**src/rtl/rom_dl_sequencer.sv**
```systemverilog
// rom_dl_sequencer: turns 32-bit loader words into big-endian byte writes on
// the shared ROM/PROM download bus (DLADDR/DLDATA/DLWR), address 0 upward,
// until TOTAL_BYTES bytes have been written.
//
// state     | meaning
// ----------+----------------------------------------------------------------
// S_IDLE    | after reset; bus quiet, READY=0, waiting for I_START
// S_WAIT_WORD | READY=1, waiting for a word from the bridge
// S_STROBE  | DLWR=1 with address/data stable, held WR_HOLD cycles
// S_GAP     | one DLWR=0 cycle; address counter advances at its end
// S_DONE    | image complete; words still accepted and dropped

module rom_dl_sequencer #(
  parameter int unsigned TOTAL_BYTES = 81920,
  parameter int unsigned WR_HOLD     = 2
) (
  input  logic        I_CLK,
  input  logic        I_RESET,
  input  logic        I_START,
  input  logic [31:0] I_WORD,
  input  logic        I_WORD_VALID,
  output logic        O_WORD_READY,
  output logic [16:0] O_DLADDR,
  output logic [7:0]  O_DLDATA,
  output logic        O_DLWR,
  output logic        O_BUSY,
  output logic        O_DONE
);

  // Address of the final byte; the counter is compared against this before
  // it would increment, so it never has to wrap past 0x1FFFF.
  localparam logic [16:0] LAST_ADDR = 17'(TOTAL_BYTES - 1);

  // Strobe timer is a down-counter loaded with WR_HOLD-1; terminal count 0
  // ends the strobe.
  localparam int unsigned  HW        = (WR_HOLD > 1) ? $clog2(WR_HOLD) : 1;
  localparam logic [HW-1:0] HOLD_LOAD = HW'(WR_HOLD - 1);

  typedef enum logic [2:0] {
    S_IDLE,
    S_WAIT_WORD,
    S_STROBE,
    S_GAP,
    S_DONE
  } state_t;

  state_t          state;
  logic [16:0]     addr_cnt;
  logic [31:0]     word_q;
  logic [1:0]      byte_idx;
  logic [HW-1:0]   hold_cnt;

  // Big-endian byte pick: index 0 is the most significant byte.
  function automatic logic [7:0] pick_byte(input logic [31:0] w,
                                           input logic [1:0]  idx);
    logic [7:0] b;
    case (idx)
      2'd0:    b = w[31:24];
      2'd1:    b = w[23:16];
      2'd2:    b = w[15:8];
      default: b = w[7:0];
    endcase
    return b;
  endfunction

  // Sequencer FSM; every output is a register updated here. I_START wins over
  // everything else, including a handshake in the same cycle, and drops any
  // word in flight.
  always_ff @(posedge I_CLK or posedge I_RESET) begin
    if (I_RESET) begin
      state        <= S_IDLE;
      addr_cnt     <= '0;
      word_q       <= '0;
      byte_idx     <= '0;
      hold_cnt     <= '0;
      O_WORD_READY <= 1'b0;
      O_DLADDR     <= '0;
      O_DLDATA     <= '0;
      O_DLWR       <= 1'b0;
      O_BUSY       <= 1'b0;
      O_DONE       <= 1'b0;
    end else if (I_START) begin
      state        <= S_WAIT_WORD;
      addr_cnt     <= '0;
      word_q       <= '0;
      byte_idx     <= '0;
      hold_cnt     <= '0;
      O_WORD_READY <= 1'b1;
      O_DLWR       <= 1'b0;
      O_BUSY       <= 1'b1;
      O_DONE       <= 1'b0;
    end else begin
      case (state)
        S_IDLE: begin
        end

        S_WAIT_WORD: begin
          if (I_WORD_VALID && O_WORD_READY) begin
            word_q       <= I_WORD;
            byte_idx     <= 2'd0;
            hold_cnt     <= HOLD_LOAD;
            O_WORD_READY <= 1'b0;
            O_DLWR       <= 1'b1;
            O_DLADDR     <= addr_cnt;
            O_DLDATA     <= I_WORD[31:24];
            state        <= S_STROBE;
          end
        end

        S_STROBE: begin
          if (hold_cnt == '0) begin
            O_DLWR <= 1'b0;
            state  <= S_GAP;
          end else begin
            hold_cnt <= hold_cnt - 1'b1;
          end
        end

        S_GAP: begin
          if (addr_cnt == LAST_ADDR) begin
            // Image complete; any unused bytes of the last word are dropped.
            O_BUSY       <= 1'b0;
            O_DONE       <= 1'b1;
            O_WORD_READY <= 1'b1;
            state        <= S_DONE;
          end else begin
            addr_cnt <= addr_cnt + 17'd1;
            if (byte_idx == 2'd3) begin
              O_WORD_READY <= 1'b1;
              state        <= S_WAIT_WORD;
            end else begin
              // Address and data change only together with the rising DLWR.
              byte_idx <= byte_idx + 2'd1;
              hold_cnt <= HOLD_LOAD;
              O_DLWR   <= 1'b1;
              O_DLADDR <= addr_cnt + 17'd1;
              O_DLDATA <= pick_byte(word_q, byte_idx + 2'd1);
              state    <= S_STROBE;
            end
          end
        end

        S_DONE: begin
          // READY stays high so the bridge drains; accepted words are ignored.
        end

        default: begin
          state <= S_IDLE;
        end
      endcase
    end
  end

endmodule

```
**config.mk**
```make
export PLATFORM = ihp-sg13g2
export DESIGN_NAME = rom_dl_sequencer
export DESIGN_NICKNAME = d
export VERILOG_FILES = /design/src/rtl/rom_dl_sequencer.sv
export SDC_FILE = /design/constraint.sdc
export NUM_CORES = 1
export LEC_CHECK = 0
export BUFFER_PORTS_ARGS = -buffer_cell sg13g2_buf_2
export CORE_MARGIN = 35
export CORE_UTILIZATION = 45
export DETAILED_ROUTE_END_ITERATION = 10
export MAX_ROUTING_LAYER = Metal4
export PLACE_DENSITY = 0.62
export SYNTH_ARGS = -nofsm -noshare
export SYNTH_HDL_FRONTEND = slang
export SYNTH_SLANG_ARGS = --single-unit
```
**constraint.sdc**
```tcl
create_clock -name I_CLK -period 3.7 [get_ports I_CLK]
set_clock_uncertainty 0.2 [all_clocks]
set_input_delay 0.185 -clock I_CLK [delete_from_list [all_inputs] [get_ports I_CLK]]
set_output_delay 0.185 -clock I_CLK [all_outputs]
set_load 0.02 [all_outputs]
```
==> results of run 1 <==
how the worst min path moves through the flow:
stage,to,start,depth (start not counted)
final,word_q[10]$_DFFE_PP0P_,I_RESET,2
after global routing,word_q[2]$_DFFE_PP0P_,I_RESET,2
after floorplan,word_q[0]$_DFFE_PP0P_,word_q[0]$_DFFE_PP0P_,2
after CTS,word_q[18]$_DFFE_PP0P_,I_RESET,2
after detailed placement,word_q[4]$_DFFE_PP0P_,word_q[4]$_DFFE_PP0P_,2
after global placement,O_DLADDR[1]$_DFFE_PP0P_,O_DLADDR[1]$_DFFE_PP0P_,2
layer usage:
metal   vias to the layer above  part of all wire
Metal1                     1959                 -
Metal2                     1769              0.53
Metal3                       81              0.45
Metal4                        0             0.019
Metal5                        -                 0
per-stage QoR:
step | utilization | std cells | cell area, µm² | hold WS [ns] | power (mW)
after floorplan | - | 469 | 8036 | 0.07725 | 1.651
after global placement | 0.4958 | 540 | 8502 | 0.08544 | 1.761
after detailed placement | 0.4958 | 540 | 8502 | 0.09149 | 1.769
after CTS | 0.5548 | 603 | 9515 | 0.02192 | 2.372
after global routing | 0.5548 | 603 | 9515 | 0.01798 | 2.449
final | 0.5548 | 603 | 9515 | 0.02193 | 2.355
cells in the final DEF (no fill, tap or decap), types with 2 or more instances in the layout:
cell type / synthesis / final
sg13g2_nand2_1: 77 / 77
sg13g2_nand4_1: 20 / 20
sg13g2_nor2_1: 21 / 21
sg13g2_nor4_1: 5 / 5
sg13g2_buf_8: 9 / 16
sg13g2_buf_2: 6 / 64
sg13g2_inv_1: 17 / 29
sg13g2_nand2b_1: 5 / 5
sg13g2_a21o_1: 6 / 6
sg13g2_nand3_1: 31 / 31
sg13g2_a21oi_1: 49 / 49
sg13g2_dlygate4sd3_1: 0 / 34
sg13g2_nor2b_1: 6 / 6
sg13g2_a221oi_1: 3 / 3
sg13g2_or2_1: 2 / 2
sg13g2_and3_2: 3 / 3
sg13g2_a22oi_1: 7 / 7
sg13g2_o21ai_1: 26 / 26
sg13g2_buf_1: 30 / 53
sg13g2_xor2_1: 3 / 3
sg13g2_dfrbpq_1: 84 / 84
sg13g2_nor3_1: 11 / 11
sg13g2_xnor2_1: 9 / 9
sg13g2_mux4_1: 8 / 8
sg13g2_or3_1: 4 / 4
sg13g2_mux2_1: 14 / 14
sg13g2_nand3b_1: 2 / 2
sg13g2_and2_1: 4 / 4
cell families after synthesis:
logic type	count (synthesis)
AO/OA/AOI/OAI	91
XOR/XNOR	12
buffers and inverters	63
flip-flops	84
multiplexers	22
AND/OR/NAND/NOR	197
power by group through the flow:
stage	Clock, mW	Sequential [mW]	Combinational, mW
final	0.578	1.41	0.370
after global routing	0.627	1.41	0.408
after CTS	0.592	1.41	0.372
after detailed placement	0	1.42	0.349
after global placement	0	1.42	0.344
after floorplan	0	1.44	0.209
what timing repair did:
action                    in CTS  in global routing
gates resized for setup        0                  0
hold endpoints to repair      42                  0
hold buffers                  34                  0
state kept, by name, summed over array words and instances, names as in the netlist, 2 cells and up:
| name | flops |
|---|---|
| state | 3 |
| byte_idx | 2 |
| word_q | 32 |
| O_DLADDR | 17 |
| addr_cnt | 17 |
| O_DLDATA | 8 |
final cells by class:
type	count	area share
Clock inverter	12	0.006865
Inverter	17	0.009725
Sequential cell	84	0.4325
Timing Repair Buffer	151	0.1598
Clock buffer	17	0.04119
Multi-Input combinational cell	322	0.3499
worst max-delay path, cell delays in order, from the launching register on:
cell,delay (ns)
sg13g2_dfrbpq_1,0.20
sg13g2_buf_1,0.17
sg13g2_a21o_1,0.16
sg13g2_nand4_1,0.32
sg13g2_nor2_2,0.23
sg13g2_nand2b_1,0.29
sg13g2_buf_1,0.23
sg13g2_mux2_1,0.17
==> results.txt, run 1 <==
- CTS Buffer Depth: 2
- Type of destination of the critical path: flip-flop
* Multi-input gate area in the final layout: 0.003329 mm²
- Max cap viols: 0
* Dominant combinational cell family by area after synthesis: simple AND/OR/NAND/NOR gates
- Final hold viol count: 0
* Number of nets at the end of the flow: 629
- Wire segments on Metal3 add up to 7551 µm in the final route.
* Insertion delay to the later sink of the worst-skew pair: 0.33 ns
- For this design the static power due to leakage is 532.8 nW.
- Power spread over the standard cell area amounts to 247.5 mW/mm².
* Drt first pass iters: 4
* Cell variety after synth: 34
- Xor-xnor portion of the synthesized cell area: 0.02168
* Number of CTS-inserted buffers: 17
- Worst endpoint data arrival time: 2.09 ns
- Port Buffer Count: 64
* CP Class: flip-flop to flip-flop
- Combinational power share: 0.157
- Pre-CTS worst setup slack: 1.640 ns
- Adding up every negative setup slack in the final design gives 0 ns.
* Number of global-route vias before repair: 3,990
* Max-slew violation count: 0
- Die area: 0.04147 mm²
- For the worst setup path, the data required time is 3.71 ns.
- Post-synthesis instance area: 0.008036 mm²
- Final Setup Violations: 0
- Worst setup path endpoint: O_DLADDR[8]$_DFFE_PP0P_
* Max_slew headroom: 0.8040
* Routed via count: 3,809
- Tracing the worst setup path back leads to its startpoint at state[1]$_DFFE_PP0P_.
- CTS built an H-tree with a depth of 4.
- WL Metal2: 8755 µm
* Global-route track usage on Metal2: 0.1335
- Vias per std cell: 6.317
- Of the total synthesized cell area, the portion taken by AND, OR, NAND and NOR gates is 0.2141.
* Worst Max-Slew Pin Slew: 0.4916 ns
- The total overflow left after global routing is 0.
- Post-CTS timing repair inserted 0 buffers for setup.
* Proportion of layout cells with a drive suffix above 1: 0.1459
- For this configuration, the core starts out at a cell density of 0.4686.
- Vertical extent of the die: 203.6 µm
- Among all flip-flop cells after synthesis, the most frequent one is sg13g2_dfrbpq_1.
- Synth cell count leaders: sg13g2_dfrbpq_1, sg13g2_nand2_1, sg13g2_a21oi_1
- Power dissipated by switching net loads: 0.4971 mW
- The compound-gate portion of the synthesized area is 0.1090.
- Metal2 is the most crowded layer.
* Core area: 0.01715 mm²
- In this run the critical register-to-register path is launched from state[1]$_DFFE_PP0P_.
- Of all nets on the critical path, the largest fanout is 8.
* WL Metal4: 311 µm
* Number of filler cells placed in the layout: 936
- After detailed routing, the average wire length per cell comes to 27.56 µm.
- GR Layer Usage Metal3: 0.08640
- In the post-route analysis, the smallest setup slack over all paths is 1.625 ns.
* Synthesis-stage register bit count: 84
- Failing checks: fanout limit
* Area growth from synthesis to layout: 18.40%
- Total internal power: 1.857 mW
- Reg2Reg Capture Point: O_DLADDR[8]$_DFFE_PP0P_
- At the end of routability-driven placement, the weighted congestion stood at 0.6244.
- Proportion of total power due to net switching: 0.2111
- Worst voltage drop across the vdd grid: 0.004155 V
- Dividing the final minimum period by the clock period gives 0.5607.
- The flow ran to the end, but the final reports show violations.
- Counting every instance in the synthesized netlist gives 469.
* Most instantiated library cell after synthesis: sg13g2_dfrbpq_1
- Pin count of the biggest net entering global routing: 17
* TritonCTS clock tree: done
- Total number of placement rows: 34
* Multiplexer share of the synthesized area: 0.06954
- Gr usage total: 0.07433
- After detailed routing, the number of remaining DRC violations is 0.
* Fraction of post-synthesis cell area in the top cell type by area: 0.5121
- The number of antenna violations at the first check in global routing was 0.
* Top-level I/O count: 65
* DRC marker count from the first detailed-route iteration: 250
- The setup check on the worst reg-to-reg path leaves a slack of 1.63 ns.
- Total number of clock tree sinks: 84
- CTS placed an instance of sg13g2_buf_4 at the clock tree root.
* Number of cells traversed by the worst register-to-register path: 7
- Timing would allow up to 0.4820 GHz.
- The detail route stage leaves a number of antenna-violating nets equal to 0.
* Clock input transition at the sequential cells of the worst setup and hold paths: 0.03 ns
* Synth Warn #: 1
* Leading area contributor after synthesis: sg13g2_dfrbpq_1
* Width of the die: 203.6 µm
- Across the whole layout, storage elements account for 0.004115 mm².
* Metal4 track demand over resource: 0
- Wire length of the first global-routing pass: 26,160 µm
- Total wire length after detailed routing: 16,620 µm
- The number of nets in the synthesized netlist is 505.
- Once detailed placement completed, the half-perimeter wirelength came to 12,750 µm.
- Each instance of the synthesized netlist takes up on average 17.13 µm².
- The max-fanout violation count is 1.
- Cell types with the largest area share after synthesis: sg13g2_dfrbpq_1, sg13g2_nand2_1, sg13g2_a21oi_1
* Proportion of synthesized chip area in sequential cells: 0.5121
* Number of diodes added for antenna fixing: 0
- The worst setup path is launched from a flip-flop.
- Of the total power, the clock network draws 0.245.
- Setup repair after global routing left no endpoint under its margin.
- Period minus WS final: 2.075 ns
- Well Taps: 0
* Hold crit path type: input port to async pin
- Sequential group share of total power: 0.597
Power figures use the tool's default switching activity.
==> inputs of run 2 (changes only) <==
--- a/config.mk
+++ b/config.mk
@@ -10,7 +10,7 @@
 export CORE_UTILIZATION = 45
 export DETAILED_ROUTE_END_ITERATION = 10
 export MAX_ROUTING_LAYER = Metal4
-export PLACE_DENSITY = 0.62
+export PLACE_DENSITY = 0.65
 export SYNTH_ARGS = -nofsm -noshare
 export SYNTH_HDL_FRONTEND = slang
 export SYNTH_SLANG_ARGS = --single-unit
==> constraint.sdc (replaced) <==
create_clock -name I_CLK -period 1.82 [get_ports I_CLK]
set_clock_uncertainty 0.2 [all_clocks]
set_input_delay 0.091 -clock I_CLK [delete_from_list [all_inputs] [get_ports I_CLK]]
set_output_delay 0.091 -clock I_CLK [all_outputs]
set_load 0.02 [all_outputs]
==> run 2 against run 1 <==
Compared with the run above: the run still ends with fanout limit unresolved; wire length increased by 1.8%; global-route usage grew 0.051 points; register-to-register slack lost 1.5 ns; maximum frequency rose by 21%; sequential power rose by 100%; critical path depth stayed put.
==> results.txt, run 2 (synthesis results as in run 1) <==
- The worst-case headroom to the max-slew limit was 0.8381 (+0.03416).
- The checks that failed: fanout limit.
- The highest attainable clock frequency was 0.5856 GHz (+21%).
* Max-slew violation count: 0 (unchanged)
- Hpwl dp: 13,090 µm (+2.7%)
- Setup repair after global routing left no endpoint under its margin.
- Final sum of negative setup slack: 0 ns (unchanged)
* Top layer reached by signal wires: Metal4
- The number of buffer cells added on primary ports is 64 (unchanged).
* Count of cells along the worst hold path: 2
* Worst voltage drop across the vdd grid: 0.01290 V (+210%)
- DR WL Metal3: 7649 µm (+1.3%)
* Period minus WS final: 1.708 ns (-0.3668 ns)
- The power density normalized to cell area came to 490.4 mW/mm² (+98%).
* Final Setup Violations: 0 (unchanged)
* Critical path's slowest cell: sg13g2_dfrbpq_1
* Total number of clock tree sinks: 84 (unchanged)
* Utilization of the core after routing: 0.5731 (+0.01830)
- Worst Max-Slew Pin Slew: 0.4059 ns (-0.08565 ns)
* Total wire length after detailed routing: 16,910 µm (+1.8%)
- The cell internal power dissipation came to 3.812 mW (+110%).
- Gr usage total: 0.07484 (+0.0005080)
* Final hold viol count: 0 (unchanged)
- Largest Register: word_q
- The I/O pin total was 65 (unchanged).
* Clock input transition at the sequential cells of the worst setup and hold paths: 0.03 ns (about the same)
- The die width came to 203.6 µm (unchanged).
* Vertical extent of the die: 203.6 µm (unchanged)
- Well Taps: 0 (unchanged)
- Number of CTS-inserted buffers: 17 (unchanged)
- The final antenna-violating net count came to 0 (unchanged).
- The number of H-tree levels is 4 (unchanged).
* Total DRC errors in the routed layout: 0 (unchanged)
- The combinational share of power came to 0.164 (+0.007).
- The number of max-cap violations is 0 (unchanged).
- The net switching component of the power is 1.007 mW (+100%).
- Number of global-route vias before repair: 4,040 (+1.3%)
- The residual overflow from global routing came to 0 (unchanged).
- Critical path launch point type: flip-flop
* Drt first pass iters: 4 (unchanged)
- The wire length of the first global-routing pass is 26,500 µm (+1.3%).
* WL Metal4: 538 µm (+73%)
* TritonCTS clock tree: done
* Global placer's final weighted congestion: 0.6236 (-0.13%)
* Critical path's most frequent cell: sg13g2_buf_1
- Type of destination of the critical path: flip-flop
- Largest driver fanout on the critical path: 7 (-1)
* Sequential group share of total power: 0.593 (-0.004)
* Most common cell after layout, fill and taps aside: sg13g2_dfrbpq_1
- Proportion of total power due to net switching: 0.2090 (-0.002106)
- Starting density of the core: 0.4686 (unchanged)
- The portion of total power attributed to the clock network is 0.243 (-0.002).
- Core area: 0.01715 mm² (unchanged)
- The largest registers in the layout are word_q: 32 flops, O_DLADDR: 17 flops, addr_cnt: 17 flops.
- Initial antenna violation count: 0 (unchanged)
- The number of core rows came to 34 (unchanged).
- The run finished, with violations left.
- The share of the clock period used by the worst path after layout came to 0.9383 (+0.3776).
* DRC marker count from the first detailed-route iteration: 270 (+8.0%)
- By startpoint and endpoint, the worst setup path is classified as flip-flop to flip-flop.
- The maximum number of pins on one net before global-route repair is 17 (unchanged).
- The routed wire length per instance is 26.68 µm (-3.2%).
* Number of diodes added for antenna fixing: 0 (unchanged)
* Flip-flop count of the largest register, all copies and words added: 32 (unchanged)
* Number of cells traversed by the worst register-to-register path: 7 (unchanged)
* Number of nets at the end of the flow: 660 (+4.9%)
- The leakage power was 519.1 nW (-2.6%).
* Insertion delay to the later sink of the worst-skew pair: 0.34 ns (about the same)
- Slowest stage delay, CP: 0.25 ns (-0.07 ns)
- The area growth from synthesis to layout is 22.31%.
- Hold crit path type: flip-flop to flip-flop
- CTS Buffer Depth: 2 (unchanged)
- CTS Root Cell: sg13g2_buf_4
* Vias per std cell: 6.251 (-1.0%)
- The die area was 0.04147 mm² (unchanged).
* Proportion of layout cells with a drive suffix above 1: 0.1530 (+0.007060)
* Worst endpoint data arrival time: 1.73 ns (-0.36 ns)
- Pins over their fanout limit: 1 (unchanged)
- Routed via count: 3,963 (+4.0%)
- The wire length on Metal2 is 8726 µm (-0.33%).
- The signal on the critical path passes through and3_2 > nand4_1 > buf_1 > nor3_2 > nand2b_1 > buf_1 > mux2_1.
- The required time reported for the critical path endpoint was 1.84 ns (-1.87 ns).
* Commonest non-fill, non-tap cells in the layout: sg13g2_dfrbpq_1, sg13g2_nand2_1, sg13g2_buf_2, sg13g2_buf_1, sg13g2_a21oi_1
[run 2: cell types whose count changed in the layout (fill, tap and decap cells not counted), sizes merged]
cell	delta
buf	+24
dlygate4sd3	+7
[run 2: power by group through the flow]
stage                     Clock (mW)  Combinational (mW)  Sequential (mW)
after floorplan                    0               0.424             2.93
after global routing            1.26               0.874             2.87
after global placement             0               0.723             2.88
after detailed placement           0               0.729             2.89
final                           1.17               0.791             2.86
after CTS                       1.20               0.792             2.86
[run 2: through the flow]
step           setup WS (ns)  cell area [µm²]  cells  total power, mW  hold WS, ns
6_report              0.1122             9829    634            4.820      0.09927
5_1_grt             0.007188             9829    634            5.008      0.08605
4_1_cts              0.03201             9794    631            4.850      0.08119
3_5_place_dp          0.1535             8667    561            3.615      0.06515
3_3_place_gp          0.2323             8667    561            3.602      0.06050
2_1_floorplan         0.2595             8038    469            3.351    -0.003243
[run 2: repair_timing]
action | 4_1_cts | 5_1_grt
endpoints found under the setup margin | 0 | 5
setup buffers | 0 | 3
hold buffers | 41 | 0
endpoints found under the hold margin | 53 | 0
gates resized for setup | 0 | 3
[run 2: final timing paths]
kind                       slack, ns                  endpoint                     from
setup / recovery                0.11  O_DLADDR[14]$_DFFE_PP0P_  addr_cnt[8]$_DFFE_PP0P_
hold / removal                   0.1        O_DONE$_DFFE_PP0P_       O_DONE$_DFFE_PP0P_
setup reg to reg                0.11  O_DLADDR[14]$_DFFE_PP0P_  addr_cnt[8]$_DFFE_PP0P_
hold reg to reg                  0.1        O_DONE$_DFFE_PP0P_       O_DONE$_DFFE_PP0P_
max in group asynchronous       0.71  O_DLADDR[13]$_DFFE_PP0P_                  I_RESET
min in group asynchronous       0.19    word_q[28]$_DFFE_PP0P_                  I_RESET
[run 2: layer usage]
layer,track usage,vias to the layer above
Metal1,-,2023
Metal2,0.1336,1828
Metal3,0.08764,112
Metal5,-,-
Metal4,0,0
[run 2: final cells by class]
cell class,instances,area [µm²]
Fill cell,910,7321
Clock inverter,12,65.32
Sequential cell,84,4115
Clock buffer,17,391.9
Multi-Input combinational cell,322,3335
Inverter,17,94.35
Timing Repair Buffer,182,1827
[run 2: worst max-delay path: cells and delay by family (launching register included)]
family	cells	cell delay [ns]
simple gates	4	0.62
mux	1	0.19
flops	1	0.25
buf+inv	2	0.32
